### src/rtl/cache_control.sv
// Two-way cache controller: serves hits in IDLE, evicts dirty victims, refills lines, and keeps hit/miss statistics.
// Latency: a hit completes in the cycle it is presented; a miss completes in IDLE right after the refill.
// Backpressure: the CPU holds its request until mem_resp; WRITEBACK and ALLOCATE each hold until pmem_resp.
//
// Ports:
//   clk, rst                      clock, asynchronous active-high reset
//   mem_read, mem_write, mem_resp CPU request and completion
//   hit0, hit1, lru, dirty_lru    datapath status
//   load_line .. pmem_addr_sel    datapath control (combinational)
//   pmem_read, pmem_write, pmem_resp  memory-side handshake
//   clear_counts, hit_count, miss_count  statistics (registered, saturating)
module cache_control (
    input  logic        clk,
    input  logic        rst,
    input  logic        mem_read,
    input  logic        mem_write,
    output logic        mem_resp,
    input  logic        hit0,
    input  logic        hit1,
    input  logic        lru,
    input  logic        dirty_lru,
    output logic        load_line,
    output logic        line_way,
    output logic        line_src,
    output logic        load_tag,
    output logic        set_valid,
    output logic        set_dirty,
    output logic        clr_dirty,
    output logic        load_lru,
    output logic        lru_in,
    output logic        pmem_addr_sel,
    output logic        pmem_read,
    output logic        pmem_write,
    input  logic        pmem_resp,
    input  logic        clear_counts,
    output logic [15:0] hit_count,
    output logic [15:0] miss_count
);

    typedef enum logic [1:0] {
        IDLE      = 2'd0,
        WRITEBACK = 2'd1,
        ALLOCATE  = 2'd2
    } state_t;

    state_t      state_q, state_d;
    logic        refill_q, refill_d;
    logic [15:0] hit_count_q, hit_count_d;
    logic [15:0] miss_count_q, miss_count_d;

    logic        req;
    logic        is_write;
    logic        hit;
    logic        hit_way;
    logic        hit_inc;
    logic        miss_inc;

    always_comb begin
        req      = mem_read | mem_write;
        // A simultaneous read and write is handled as a write.
        is_write = mem_write;
        hit      = hit0 | hit1;
        // Way 0 wins when both ways report a hit.
        hit_way  = ~hit0;

        state_d       = state_q;
        refill_d      = refill_q;
        hit_inc       = 1'b0;
        miss_inc      = 1'b0;
        mem_resp      = 1'b0;
        load_line     = 1'b0;
        line_way      = 1'b0;
        line_src      = 1'b0;
        load_tag      = 1'b0;
        set_valid     = 1'b0;
        set_dirty     = 1'b0;
        clr_dirty     = 1'b0;
        load_lru      = 1'b0;
        lru_in        = 1'b0;
        pmem_addr_sel = 1'b0;
        pmem_read     = 1'b0;
        pmem_write    = 1'b0;

        case (state_q)
            IDLE: begin
                if (req) begin
                    if (hit) begin
                        mem_resp = 1'b1;
                        load_lru = 1'b1;
                        lru_in   = ~hit_way;
                        if (is_write) begin
                            load_line = 1'b1;
                            line_way  = hit_way;
                            line_src  = 1'b0;
                            set_dirty = 1'b1;
                        end
                        // The completion that follows a refill belongs to the
                        // miss already counted, so it is not a hit.
                        if (refill_q) begin
                            refill_d = 1'b0;
                        end else begin
                            hit_inc = 1'b1;
                        end
                    end else begin
                        miss_inc = 1'b1;
                        state_d  = dirty_lru ? WRITEBACK : ALLOCATE;
                    end
                end else begin
                    // Request abandoned during the miss: forget the refill.
                    refill_d = 1'b0;
                end
            end
            WRITEBACK: begin
                pmem_write    = 1'b1;
                pmem_addr_sel = 1'b1;
                line_way      = lru;
                if (pmem_resp) begin
                    state_d = ALLOCATE;
                end
            end
            ALLOCATE: begin
                pmem_read     = 1'b1;
                pmem_addr_sel = 1'b0;
                if (pmem_resp) begin
                    load_line = 1'b1;
                    line_way  = lru;
                    line_src  = 1'b1;
                    load_tag  = 1'b1;
                    set_valid = 1'b1;
                    clr_dirty = 1'b1;
                    state_d   = IDLE;
                    refill_d  = 1'b1;
                end
            end
            default: begin
                state_d = IDLE;
            end
        endcase

        // Reset blanks every control output at once, even before the state flop settles.
        if (rst) begin
            mem_resp      = 1'b0;
            load_line     = 1'b0;
            line_way      = 1'b0;
            line_src      = 1'b0;
            load_tag      = 1'b0;
            set_valid     = 1'b0;
            set_dirty     = 1'b0;
            clr_dirty     = 1'b0;
            load_lru      = 1'b0;
            lru_in        = 1'b0;
            pmem_addr_sel = 1'b0;
            pmem_read     = 1'b0;
            pmem_write    = 1'b0;
        end
    end

    // Saturating counters; a clear wins over an increment in the same cycle.
    always_comb begin
        hit_count_d  = hit_count_q;
        miss_count_d = miss_count_q;
        if (clear_counts) begin
            hit_count_d  = 16'h0000;
            miss_count_d = 16'h0000;
        end else begin
            if (hit_inc && (hit_count_q != 16'hFFFF)) begin
                hit_count_d = hit_count_q + 16'h0001;
            end
            if (miss_inc && (miss_count_q != 16'hFFFF)) begin
                miss_count_d = miss_count_q + 16'h0001;
            end
        end
    end

    always_ff @(posedge clk or posedge rst) begin
        if (rst) begin
            state_q      <= IDLE;
            refill_q     <= 1'b0;
            hit_count_q  <= 16'h0000;
            miss_count_q <= 16'h0000;
        end else begin
            state_q      <= state_d;
            refill_q     <= refill_d;
            hit_count_q  <= hit_count_d;
            miss_count_q <= miss_count_d;
        end
    end

    assign hit_count  = hit_count_q;
    assign miss_count = miss_count_q;

endmodule

### config.mk
export PLATFORM = asap7
export DESIGN_NAME = cache_control
export DESIGN_NICKNAME = d
export VERILOG_FILES = /design/src/rtl/cache_control.sv
export SDC_FILE = /design/constraint.sdc
export NUM_CORES = 1
export LEC_CHECK = 0
export BUFFER_PORTS_ARGS = -buffer_cell BUFx2_ASAP7_75t_R
export CORE_UTILIZATION = 35
export CORNER = BC
export DETAILED_ROUTE_END_ITERATION = 8
export MAX_ROUTING_LAYER = M5
export PLACE_DENSITY = 0.6
export SLEW_MARGIN = 5
export SYNTH_ARGS = -nofsm -noshare
export SYNTH_HDL_FRONTEND = slang
export SYNTH_SLANG_ARGS = --single-unit
### constraint.sdc
# times in ps, capacitances in fF
create_clock -name clk -period 580 [get_ports clk]
set_input_delay 29 -clock clk [delete_from_list [all_inputs] [get_ports clk]]
set_output_delay 29 -clock clk [all_outputs]
set_load 1 [all_outputs]
[Word-level counts from Yosys, hierarchy flattened]
Index checks and enable logic that the tools add are counted.
Storage, ports and cells
  bits of input ports: 10
  logic and storage cells: 75
  output and inout port bits: 45
  flip-flop bits (word level): 35
Operators by class
  equal/unequal tests: 9
  bitwise gates (word level): 3
  muxes and demuxes: 49
  reductions and logical operators: 8
  $add $sub $neg: 2
Operator list (number)
  2-to-1 mux 16 bit: 4
  2-to-1 mux 1 bit: 36
  adder 16 x 1 -> 16 bit, second input constant: 2
  inequality test 16 bit, second input constant: 2
  2-to-1 mux 2 bit: 5
  inequality test 2 bit, second input constant: 4
  one-hot mux 2 bit (3 select lines): 1
  nonzero test 2 bit: 3
  one-hot mux 1 bit (2 select lines): 2
  AND reduction 4 bit: 1
  inequality test 3 bit, second input constant: 1
  one-hot mux 1 bit (3 select lines): 1
  AND reduction 3 bit: 1
  equality test 2 x 1 -> 1 bit, second input constant: 1
  equality test 2 bit, second input constant: 1
  logical AND 1 bit: 2
  zero test 2 bit: 1
  bitwise OR 1 bit: 2
  inverter 1 bit: 1

[Depth between registers and ports, before layout]
Gate-level depths: netlist of run 1.
  depth in word-level cells: 7
  depth in mapped cells: 7
  mapped depth without buffers: 5

[Worst setup path after synthesis of run 1]
No wires, ideal clock.
  path type: reg2reg
  from: register hit_count_q[0], in the netlist hit_count[0]
  to: register hit_count_q[13], in the netlist hit_count[13]
  path slack: 360.6 ps
  required time: 565.4 ps
  path buffers: 2
  arrival: 204.8 ps
  period minus slack after synthesis: 219.4 ps
  cell stages (with the launch flop): 8
  library setup time: 14.6 ps
  cell sequence: DFFASRHQNx1 > BUFx6f > OR4x2 > OR5x1 > BUFx6f > OR5x1 > XNOR2x1 > AND2x4
On the way
  longest elaborated chain between the ends: 3
  elaborated cells on any way between the ends: 6
  those cells by class: add/sub: 1; eq/ne: 1; mux: 2; reduce/logical: 2
RTL lines
  from (decl): RTL line 48  | logic [15:0] hit_count_q, hit_count_d;
  from (signal assigned): RTL line 184  | hit_count_q <= hit_count_d;
  adder 16 x 1 -> 16 bit / inequality test 16 bit (equally long branches): RTL line 167, 166
  2-to-1 mux 16 bit / logical AND 1 bit (equally long branches): RTL line 166  | if (hit_inc && (hit_count_q != 16'hFFFF)) begin
  2-to-1 mux 16 bit / nonzero test 2 bit (equally long branches)
Parallel ways exist; a longest one is shown, timed or not. The select of a mux whose other input is x is not followed.
A chain may end at the register's enable or synchronous reset.

[Final worst setup path of run 1]
  from: register hit_count_q[0], in the netlist hit_count[0]
  to: register hit_count_q[3], in the netlist hit_count[3]
The elaborated chain is that of the path after synthesis.

==> results by stage, run 1 <==
CTS:
- The hold buffer count at CTS is 0.
- Counting the buffers created by CTS gives 5.
- The clock sink total is 35.
- Gates resized during post-CTS repair numbered 0.
- The clock network latency to the later pin of the worst-skew pair is 38 ps.
- TritonCTS built the clock tree.
- In this run the clock root is driven by a BUFx2_ASAP7_75t_R.
- The clock transition time at the flip-flop clock pins of the worst setup and hold paths is 24 ps.
- In this run the post-CTS setup repair buffer count came out at 0.
- The H-tree was split into 2 levels.
- The longest clock path from root to sink contains 2 buffers.

STA:
- The worst max-slew margin expressed relative to the limit is 0.5964.
- Summed over all failing endpoints, the final setup total negative slack is 0 ps.
- Static timing analysis puts the maximum clock frequency at 4.037 GHz.
- Setup repair after global routing left no endpoint under its margin.
- The tightest hold path in the finished design has a slack of 4.723 ps.
- Setup violations remaining at the end of the flow were counted as 0.
- The total count of hold-check failures in the final report was 0.
- The number of pins exceeding their max-slew limit in the final report is 0.
- At the pin with the least slew margin, the transition time is 129.1 ps.
- The final critical-path required period is 247.7 ps.
- Clock skew on the completed layout was measured at 3.138 ps.
- The share of the clock period used by the worst path is 0.4270.

Worst setup path:
- The launching instance or port of the critical path is hit_count[0]$_DFFE_PP0P_.
- The cell class contributing the biggest share of worst-path delay is simple AND/OR/NAND/NOR gates.
- The capturing element type of the critical path is a flop.
- The critical path in this run is classified as flop to flop.
- Of all nets on the critical path, the largest fanout is 10.
- The launching point of the worst reg2reg path is hit_count[0]$_DFFE_PP0P_.
- The number of buffers and inverters on the critical path is 0.
- The critical path arrival is 275 ps.
- The worst path required time is 607 ps.
- STA classifies the critical path startpoint as a flop.
- The largest single stage delay on the critical path is 64 ps.
- On the critical path, the stage with the largest delay is an instance of DFFASRHQNx1_ASAP7_75t_R.
- Traced cell by cell, the critical path runs through OR4x2 -> OR5x1 -> OAI21x1 -> NOR2x1 -> NOR3x1.

Final layout:
- In the final design database the tool counted 318 nets.
- Counting the fill cells in the layout gives 496.
- Measured on the finished design, the core utilization comes to 0.4440.
- The multi-input combinational cells in the finished layout cover a total of 15.28 µm².
- The number of antenna repair diodes is 0.
- The synthesis-to-layout area growth is 22.31%.
- Summing all flip-flop and latch instances after layout gives 13.27 µm².
- The fraction of final layout cells with drive strength greater than 1 is 0.3734.

Logic synthesis:
- The gate count after technology mapping is 227.
- The leading area contributor after synthesis is DFFASRHQNx1_ASAP7_75t_R.
- The summed instance area of the synthesized netlist is 31.49 µm².
- For this run, the number of Yosys warnings is 1.
- The fraction of synthesized cell area taken by the top area cell type is 0.4213.
- The sequential element share of the synthesized area is 0.4213.
- The mean instance size in the synthesized netlist is 0.1387 µm².
- The prevailing post-synth register cell is DFFASRHQNx1_ASAP7_75t_R.
- In the post-synthesis netlist, the biggest area contributors are DFFASRHQNx1_ASAP7_75t_R 42%, INVx1_ASAP7_75t_R 5.3%, OA211x2_ASAP7_75t_R 4.8%, AND2x2_ASAP7_75t_R 4.2%, XNOR2x2_ASAP7_75t_R 3.6%.
- The number of different library cells used by synthesis comes to 30.
- The number of synthesized register bits is 35.
- The share of synthesized flip-flops with an asynchronous set or reset is 1.000.
- Ranked by instance count, the synthesized netlist is headed by 38 x INVx1_ASAP7_75t_R, 35 x DFFASRHQNx1_ASAP7_75t_R, 15 x AND2x2_ASAP7_75t_R.
- Yosys instantiated no cell more often than INVx1_ASAP7_75t_R.

Placement:
- The total half-perimeter wirelength after legalization and detailed placement is 457.9 µm.
- During placement, the flow inserted port buffers numbering 54.
- The routability-driven placement congestion ratio is 0.5728.

Worst hold path:
- The worst min-delay path startpoint is pmem_resp.
- The min-delay analysis places its worst path in the category primary input to flop.

Pwr:
- The power per unit of standard cell area is 4722 mW/mm².
- The worst-case vdd ir drop is 0.001342 V.
- The leakage power is 18.57 nW.
- The total power consumption of the routed design is 181.9 µW.

Drt:
- The via count of the routed design is 2256.
- The final routed DRC violation total is 0.
- The total length of routed wires is 612 µm.
- The average wire per cell in the routed design is 1.628 µm.
- The final antenna-violating net count is 0.
- In the routed layout, each cell is associated on average with a via count of 6.000.
- The length of the first detailed-routing pass in iterations is 2.
- The initial detailed-routing violation count is 69.

Floorplan:
- The die is 11.49 µm wide.
- The die covers 131.9 µm².
- The I/O pin count is 55.
- In this run the standard cell core region covers 86.75 µm².
- The die is 11.49 µm tall.
- The initial utilization of the core area, before any placement, comes to 0.3630.
- After floorplanning, the core was divided into 34 placement rows.

Run status:
- The flow ran to the end, and the final reports show no timing, DRC or antenna violations.

Global routing:
- The first-pass GRT wire length is 1002 µm.
- Summed over all layers, the global routing overflow is 0.
- The via count of the first global-routing pass is 2252.
- Entering global routing, the biggest net connects 42 pins.
- The aggregate global-route resource usage is 0.07472.

Run:
- The tool flagged a number of max-cap violations equal to 0.
[path summary, 6_finish.rpt]
path                                              endpoint  slack (ps)  cells after the start
worst min-delay path                state_q[1]$_DFFE_PP0P_           5                      2
min in group asynchronous         hit_count[1]$_DFFE_PP0P_          16                      3
max in group asynchronous        miss_count[1]$_DFFE_PP0P_         541                      3
worst min register to register  miss_count[15]$_DFFE_PP0P_          44                      1
worst max register to register    hit_count[3]$_DFFE_PP0P_         332                      5
worst max-delay path              hit_count[3]$_DFFE_PP0P_         332                      5
[through the flow]
step / setup WS [ps] / area (µm²) / instances
floorplan: 360.6 / 32.98 / 261
global placement: 338.8 / 37.75 / 369
global route: 326.5 / 38.52 / 376
CTS: 332.9 / 38.52 / 376
detailed placement: 335.5 / 37.75 / 369
finish: 332.3 / 38.52 / 376
[routing by layer]
metal | GRT usage | vias up | wire (µm)
M3 | 0.1090 | 105 | 282
M2 | 0.1366 | 1250 | 268
M4 | 0.02074 | 23 | 45
M6 | - | 0 | 0
M7 | - | - | 0
M5 | 0.01461 | 0 | 15
M1 | - | 878 | -
[report_power, final]
group          switching, mW  internal (mW)
clock                 0.0304         0.0310
sequential           0.00899         0.0588
combinational         0.0301         0.0226
total                 0.0695          0.112
[cell usage in the layout (no fill, tap or decap), types with 2 or more instances in the layout]
cell type                instances
DFFASRHQNx1_ASAP7_75t_R         35
XNOR2x1_ASAP7_75t_R              6
AND5x1_ASAP7_75t_R               3
AOI21x1_ASAP7_75t_R              3
AND2x2_ASAP7_75t_R              15
OA211x2_ASAP7_75t_R             13
OR4x1_ASAP7_75t_R                7
AO21x1_ASAP7_75t_R               7
AOI211x1_ASAP7_75t_R             2
NAND2x1_ASAP7_75t_R              3
BUFx2_ASAP7_75t_R               59
INVx1_ASAP7_75t_R               38
OR2x2_ASAP7_75t_R                4
OR5x1_ASAP7_75t_R                7
TIEHIx1_ASAP7_75t_R             35
OR4x2_ASAP7_75t_R                2
OA21x2_ASAP7_75t_R               8
NOR3x1_ASAP7_75t_R               5
NOR2x1_ASAP7_75t_R              12
AND2x4_ASAP7_75t_R               2
XNOR2x2_ASAP7_75t_R              7
OR3x1_ASAP7_75t_R                8
AND3x1_ASAP7_75t_R              11
OAI21x1_ASAP7_75t_R              8
[state kept, by name, indices dropped and copies added, names as in the netlist]
signal	count
refill_q	1
miss_count	16
hit_count	16
state_q	2
[cells by family after synthesis]
kind of cell	after synthesis	share of synthesized area
and+or+nand+nor	82	0.2625
buffers and inverters	53	0.09213
AOI/OAI and AO/OA	43	0.1537
DFF	35	0.4213
xor gates and xnor gates	13	0.06898
other	1	0.001389
[final cells by class]
class,count,area share
Sequential cell,35,0.3444
Timing Repair Buffer,55,0.1045
Tie cell,35,0.03974
Multi-Input combinational cell,138,0.3967
Clock buffer,7,0.02006
Inverter,38,0.04315
Tap cell,68,0.05148
Note: power is estimated with default switching activity, not from simulation.
==> inputs of run 2 (changes only) <==
clock period = 237 ps   (was 580 ps; I/O delays follow)
==> run 2 against run 1 <==
Register-to-register slack lost 320 ps. Flip-flop and latch count is the same. First-iteration DRC count shrank 16%. Hold slack gained 0.34 ps. Clock power grew 130%. Maximum frequency grew 8.6%. Clock skew is essentially flat. Design area grew 4.1%. Combinational power grew to 3.1 times the previous value. Sequential power grew 130%. Routed wire length grew 3.1%. Via count grew 3.5%. Critical path type unchanged. Largest cell class unchanged.
==> results by stage, run 2 (synthesized netlist as in run 1, its figures left out) <==
CTS:
- The number of clock buffers added by TritonCTS is 5.
- The clock transition time at the flip-flop clock pins of the worst setup and hold paths is 24 ps.
- The H-tree generated during clock tree synthesis spans 2 levels.
- The buffer cell driving the clock tree root is BUFx2_ASAP7_75t_R.
- The clock tree from TritonCTS is done.
- The clock reaches the later pin of the worst-skew pair after 38 ps.
- Once the clock tree was built, the resizer swapped 0 gates to a different size.
- The clock sink total is 35.
- The clock passes through at most 2 buffers.

Global routing:
- The peak-usage layer in the global routing report is M2.
- The first-pass GRT wire length is 1042 µm.
- The pin count of the biggest net entering global routing is 36.
- The aggregate global-route resource usage is 0.07782.
- The M3 demand-to-capacity share in global routing is 0.1159.
- For this run, global-route usage on M4 was measured as 0.02645.
- Summed over all layers, the global routing overflow is 0.
- For this run, global-route usage on M2 was measured as 0.1323.
- The via count of the first global-routing pass is 2300.

Pwr:
- Overall power consumption after layout is estimated at 455.8 µW.
- IR analysis of the VDD net gives a maximum drop of 0.002770 V.
- The internal power is 282.8 µW.
- Of the total power, the share spent switching nets is 0.3794.
- The power per unit of standard cell area is 11360 mW/mm².
- The net switching power of the design is 172.9 µW.
- Of the total power, combinational logic draws 0.355.
- The share of total power in sequential cells is 0.336.
- The part of the power in the clock network is 0.309.
- The leakage power is 20.41 nW.

Worst setup path:
- The kind of launch point of the worst setup path is a flop.
- The launching instance or port of the critical path is miss_count[9]$_DFFE_PP0P_.
- In this run the critical register-to-register path is launched from miss_count[9]$_DFFE_PP0P_.
- The critical path is of the flop to flop type.
- The capturing element type of the critical path is a flop.
- The top fanout value on the critical path is 8.
- STA puts the critical path data required time at 262 ps.
- STA puts the critical path data arrival time at 253 ps.

Placement:
- The routability-driven placement congestion ratio is 0.5725.
- The total half-perimeter wirelength after legalization and detailed placement is 487.5 µm.
- The number of buffer cells added on primary ports is 54.
- Timing analysis after detailed placement gives a worst setup slack of 9.474 ps.

STA:
- The slew at the pin closest to its max-slew limit is 91.32 ps.
- Setup repair after global routing left no endpoint under its margin.
- The final setup violation count is 0.
- The routed design could run at a clock period as short as 228.2 ps.
- The worst clock skew is 3.103 ps.
- The total count of hold-check failures in the final report is 0.
- Measured against its own limit, the worst slew margin works out to 0.7146.
- The final worst setup slack is 8.830 ps.
- The number of pins exceeding their max-slew limit in the final report came to 0.
- After routing, the total negative slack on setup checks comes to 0 ps.
- Of the available clock period, the critical path in the final layout requires 0.9627.
- Timing would allow up to 4.383 GHz.

Final layout:
- The number of antenna repair diodes is 0.
- The final net count is 337.
- In the layout the commonest cells are 68 x BUFx2_ASAP7_75t_R, 38 x INVx1_ASAP7_75t_R, 35 x DFFASRHQNx1_ASAP7_75t_R, 35 x TIEHIx1_ASAP7_75t_R, 15 x AND2x2_ASAP7_75t_R.
- Compared with the post-synthesis result, the final layout area differs by 27.36%.
- The register cell area after layout is 13.27 µm².
- The number of fillers in the final layout is 509.
- The library cell used most frequently in the layout, excluding fill and tap cells, is BUFx2_ASAP7_75t_R.
- The fraction of final layout cells with drive strength greater than 1 is 0.4116.
- The area of the multi-input gates is 15.28 µm².

Drt:
- The initial detailed-routing violation count is 58.
- The length of the first detailed-routing pass in iterations is 2.
- The average wire per cell in the routed design is 1.593 µm.
- Summed over all nets, wire length on M3 after detailed routing comes to 302 µm.
- After detailed routing, the M4 layer carries 60 µm of wire.
- The total length of routed wires is 631 µm.
- The per-cell via count in the routed design is 5.894.
- The via count of the routed design is 2334.
- The M2 wire length is 248 µm.
- The final antenna-violating net count is 0.
- For this run, design rule violations remaining after detail routing come to 0.

Worst hold path:
- The tightest min-delay check is of the primary input to flop type.
- The worst hold path begins at pmem_resp.

Floorplan:
- The I/O pin count is 55.
- The die span in y is 11.49 µm.
- The area of the die is 131.9 µm².
- In this run the horizontal extent of the chip is 11.49 µm.
- The number of standard-cell rows in the floorplan is 34.
- The core area is 86.75 µm².
- For this configuration, the core starts out at a cell density of 0.3630.

Run status:
- The run finished with clean final reports.

Run:
- Max-cap violations in this run came to 0.
## run 2: what timing repair did
action,4_1_cts,5_1_grt
setup buffers,0,2
endpoints found under the setup margin,0,1
hold buffers,7,0
hold endpoints to repair,9,0
## run 2: metal layers
metal | vias to the layer above | part of all wire
M1 | 916 | -
M2 | 1280 | 0.39
M3 | 114 | 0.48
M4 | 24 | 0.095
M5 | 0 | 0.032
M6 | 0 | 0
M7 | - | 0
## run 2: final cells by class
type | count | share of cell area
inverter | 38 | 0.04144
multi-input combinational | 138 | 0.3810
tie | 35 | 0.03817
sequential | 35 | 0.3308
tap | 68 | 0.04944
clock buffer | 8 | 0.01854
timing repair buffer | 74 | 0.1407
## run 2: worst paths after layout
check                      slack (ps)  cells after the start                    endpoint
max                                 9                      6   miss_count[0]$_DFFE_PP0P_
min                                 5                      4        refill_q$_DFFE_PP0P_
max reg2reg                         9                      6   miss_count[0]$_DFFE_PP0P_
min reg2reg                        43                      1  miss_count[15]$_DFFE_PP0P_
max in group asynchronous         196                      3    hit_count[6]$_DFFE_PP0P_
min in group asynchronous           8                      3  miss_count[10]$_DFFE_PP0P_
## run 2: metrics by stage
| step | cell area [µm²] | hold WS, ps | utilization | std cells |
|---|---|---|---|---|
| after floorplan | 32.98 | 12.10 | - | 261 |
| after global placement | 38.62 | 30.52 | 0.4452 | 379 |
| after detailed placement | 38.62 | 30.36 | 0.4452 | 379 |
| after CTS | 39.88 | 3.635 | 0.4597 | 394 |
| after global routing | 40.11 | 3.969 | 0.4624 | 396 |
| final | 40.11 | 5.063 | 0.4624 | 396 |
## run 2: power groups by stage
stage | Clock [mW] | Sequential [mW] | Combinational [mW]
floorplan | 0 | 0.156 | 0.125
global placement | 0 | 0.158 | 0.153
detailed placement | 0 | 0.158 | 0.154
CTS | 0.144 | 0.154 | 0.160
global route | 0.149 | 0.155 | 0.172
finish | 0.141 | 0.153 | 0.162
## run 2: critical path, stage by stage, from the launching register on
cell and delay [ps]:
DFFASRHQNx1_ASAP7_75t_R 50, OR4x1_ASAP7_75t_R 39, OR5x1_ASAP7_75t_R 54, OAI21x1_ASAP7_75t_R 19
BUFx6f_ASAP7_75t_R 18, XNOR2x2_ASAP7_75t_R 21, AND2x2_ASAP7_75t_R 14
==> inputs of run 3 (changes only) <==
CELL_PAD_IN_SITES_DETAIL_PLACEMENT = 0   (was default)
CELL_PAD_IN_SITES_GLOBAL_PLACEMENT = 2   (was default)
PLACE_DENSITY = 0.83   (was 0.6)
SETUP_SLACK_MARGIN = 10.0   (was default)
clock period = 280 ps   (was 237 ps; I/O delays follow)
==> run 3 against run 2 <==
Flip-flop and latch count is the same. Maximum frequency shrank 4.0%. Combinational power shrank 19%. Clock-buffer cell count shrank 1. Via count shrank 1.9%. Global-route usage grew 0.078 points. Routed wire length grew 1.7%. Non-clock buffer count shrank 12.
==> results by stage, run 3 (synthesized netlist as in run 1, its figures left out) <==
Final layout:
- After the flow finishes, the layout carries non-filler instances totaling 383.
- The layout has 505 filler cells.
- The final net count is 325.
- The number of antenna diodes in the final layout is 0.
- Of the cells placed in the final design, the portion with a size suffix greater than 1 is 0.3873.
- The most common cell after layout, fill and taps aside is BUFx2_ASAP7_75t_R.
- The synthesis-to-layout area growth is 24.07%.
- The top cell types in the final layout, fill and taps aside, are 63 x BUFx2_ASAP7_75t_R, 38 x INVx1_ASAP7_75t_R, 35 x DFFASRHQNx1_ASAP7_75t_R, 35 x TIEHIx1_ASAP7_75t_R, 15 x AND2x2_ASAP7_75t_R.
- Once layout is complete, the utilization of the core stands at 0.4504.

Drt:
- After detailed routing, the number of remaining DRC violations is 0.
- The routed design has 642 µm of wire.
- The routed layout has 2290 vias.
- After the first detailed-routing iteration, the DRC count stood at 80.
- The average wire per cell in the routed design is 1.676 µm.
- The per-cell via count in the routed design is 5.979.
- The final antenna-violating net count is 0.
- Before antenna repair, the detailed router went through 2 iterations.

Worst setup path:
- The capturing element type of the critical path is a flop.
- The worst path required time is 307 ps.
- The kind of launch point of the worst setup path is a flop.
- Following the worst setup path forward leads to its endpoint at hit_count[3]$_DFFE_PP0P_.
- The launching instance or port of the critical path is hit_count[1]$_DFFE_PP0P_.
- The count of cells along the worst register-to-register path is 5.
- The launching point of the worst reg2reg path is hit_count[1]$_DFFE_PP0P_.
- The category of the most critical setup path is flop to flop.
- Along the worst path, the maximum fanout reaches 10.
- The critical path arrival is 265 ps.
- In this run the critical register-to-register path is captured at hit_count[3]$_DFFE_PP0P_.
- The worst register-to-register path has a setup slack of 42 ps.

STA:
- For the finished layout, the period the worst path requires is 237.6 ps.
- In the finished design, the share of the clock period the worst path needs comes to 0.8485.
- The final setup violation count is 0.
- The final total negative setup slack is 0 ps.
- The total count of hold-check failures in the final report came to 0.
- The worst clock skew is 3.604 ps.
- The slew at the pin closest to its max-slew limit is 131.8 ps.
- Setup repair after global routing left no endpoint under its margin.
- Headroom to the max-slew limit came out at 0.5880.
- The maximum frequency from static timing analysis is 4.209 GHz.
- The number of pins exceeding their max-slew limit in the final report was 0.

Global routing:
- The aggregate global-route resource usage is 0.07860.
- The via count of the first global-routing pass is 2213.
- For this run the aggregate overflow at the end of global routing stands at 0.
- The first-pass GRT wire length is 1044 µm.
- Entering global routing, the biggest net connects 37 pins.

Pwr:
- The worst-case IR drop observed on VDD is 0.002464 V.
- The share of total power dissipated in combinational logic is 0.340.
- The internal portion of the total power is 241.7 µW.
- The share of total power in sequential cells is 0.334.
- Summed over all nets, the switching power comes to 147.9 µW.
- The part of the power in the clock network is 0.326.
- The switching share of power is 0.3795.
- In this run the static leakage power is 19.07 nW.
- Power spread over the standard cell area amounts to 9971 mW/mm².

Floorplan:
- The die span in y is 11.49 µm.
- The area of the die is 131.9 µm².
- The I/O pin count is 55.
- The initial core utilization is 0.3630.
- The core area is 86.75 µm².
- The horizontal extent of the die is 11.49 µm.
- The number of standard-cell rows in the floorplan is 34.

CTS:
- Clock-pin slew was measured on the worst setup and hold paths at 25 ps.
- The number of buffers added by the clock tree synthesis step is 5.
- The level count of the clock H-tree is 2.
- The buffer cell driving the clock tree root is BUFx2_ASAP7_75t_R.
- The post-cts resize count is 0.
- The clock network latency to the later pin of the worst-skew pair is 38 ps.
- TritonCTS built the clock tree.
- The clock sink total is 35.
- The maximum number of buffers from clock root to sink is 2.

Placement:
- Detailed placement ended at an HPWL of 484.9 µm.
- The number of cells in the design after placement is 372.
- The routability-driven placement congestion ratio is 0.5461.
- The number of buffer cells added on primary ports is 54.

Worst hold path:
- The worst min-delay path startpoint is clear_counts.
- The tightest min-delay check is of the primary input to flop type.

Run:
- Across the run, the number of max-cap violations was 0.

Run status:
- The flow ran to the end, and the final reports show no timing, DRC or antenna violations.
==> run 3: changes by cell type in the layout (fill, tap and decap cells not counted), sizes merged <==
cell,before,now
BUF,82,69
==> run 3: worst min-delay path by stage <==
stage | end | slack, ps | cells past startpoint
global route | hit_count[15]$_DFFE_PP0P_ | 1 | 3
finish | hit_count[15]$_DFFE_PP0P_ | 2 | 3
floorplan | state_q[1]$_DFFE_PP0P_ | 14 | 1
detailed placement | state_q[1]$_DFFE_PP0P_ | 33 | 2
CTS | hit_count[15]$_DFFE_PP0P_ | 2 | 3
global placement | state_q[1]$_DFFE_PP0P_ | 33 | 2
==> run 3: repair_timing <==
action                    4_1_cts  5_1_grt
hold buffers                    4        0
hold endpoints to repair        9        0
setup buffers                   0        0
==> run 3: critical path, cell delays in order, from the launching register on <==
cell,delay (ps)
DFFASRHQNx1_ASAP7_75t_R,56
OR4x2_ASAP7_75t_R,42
OR5x1_ASAP7_75t_R,55
OAI21x1_ASAP7_75t_R,40
NOR2x1_ASAP7_75t_R,20
NOR3x1_ASAP7_75t_R,11
==> run 3: layer usage <==
metal  routed length [µm]  global-route usage  part of all wire
M2                    280              0.1421              0.44
M3                    295              0.1127              0.46
M4                     50             0.02615             0.078
M5                     15             0.01493             0.023
M6                      0                   -                 0
M7                      0                   -                 0
==> run 3: metrics by stage <==
step                      hold slack (ps)  setup slack [ps]  instance area, µm²  total power, mW
after floorplan                     14.25             60.60               32.98           0.2378
after global placement              33.14             47.11               38.01           0.2623
after detailed placement            32.63             45.10               38.01           0.2627
after CTS                           2.005             42.28               39.07           0.3921
after global routing                1.484             34.80               39.07           0.4049
final                               1.962             42.42               39.07           0.3896
==> run 3: layout make-up <==
cell class / instances / area, µm² / share of cell area
inverter: 38 / 1.662 / 0.04254
timing repair buffer: 62 / 4.578 / 0.1172
multi-input combinational: 138 / 15.28 / 0.3910
sequential: 35 / 13.27 / 0.3396
tap: 68 / 1.983 / 0.05075
clock buffer: 7 / 0.7727 / 0.01978
tie: 35 / 1.531 / 0.03918
==> run 3: power groups by stage <==
stage | registers, mW | clock network, mW | logic (mW)
final | 0.130 | 0.127 | 0.132
after global routing | 0.131 | 0.134 | 0.140
after CTS | 0.130 | 0.129 | 0.133
after detailed placement | 0.134 | 0 | 0.129
after global placement | 0.134 | 0 | 0.128
after floorplan | 0.132 | 0 | 0.106
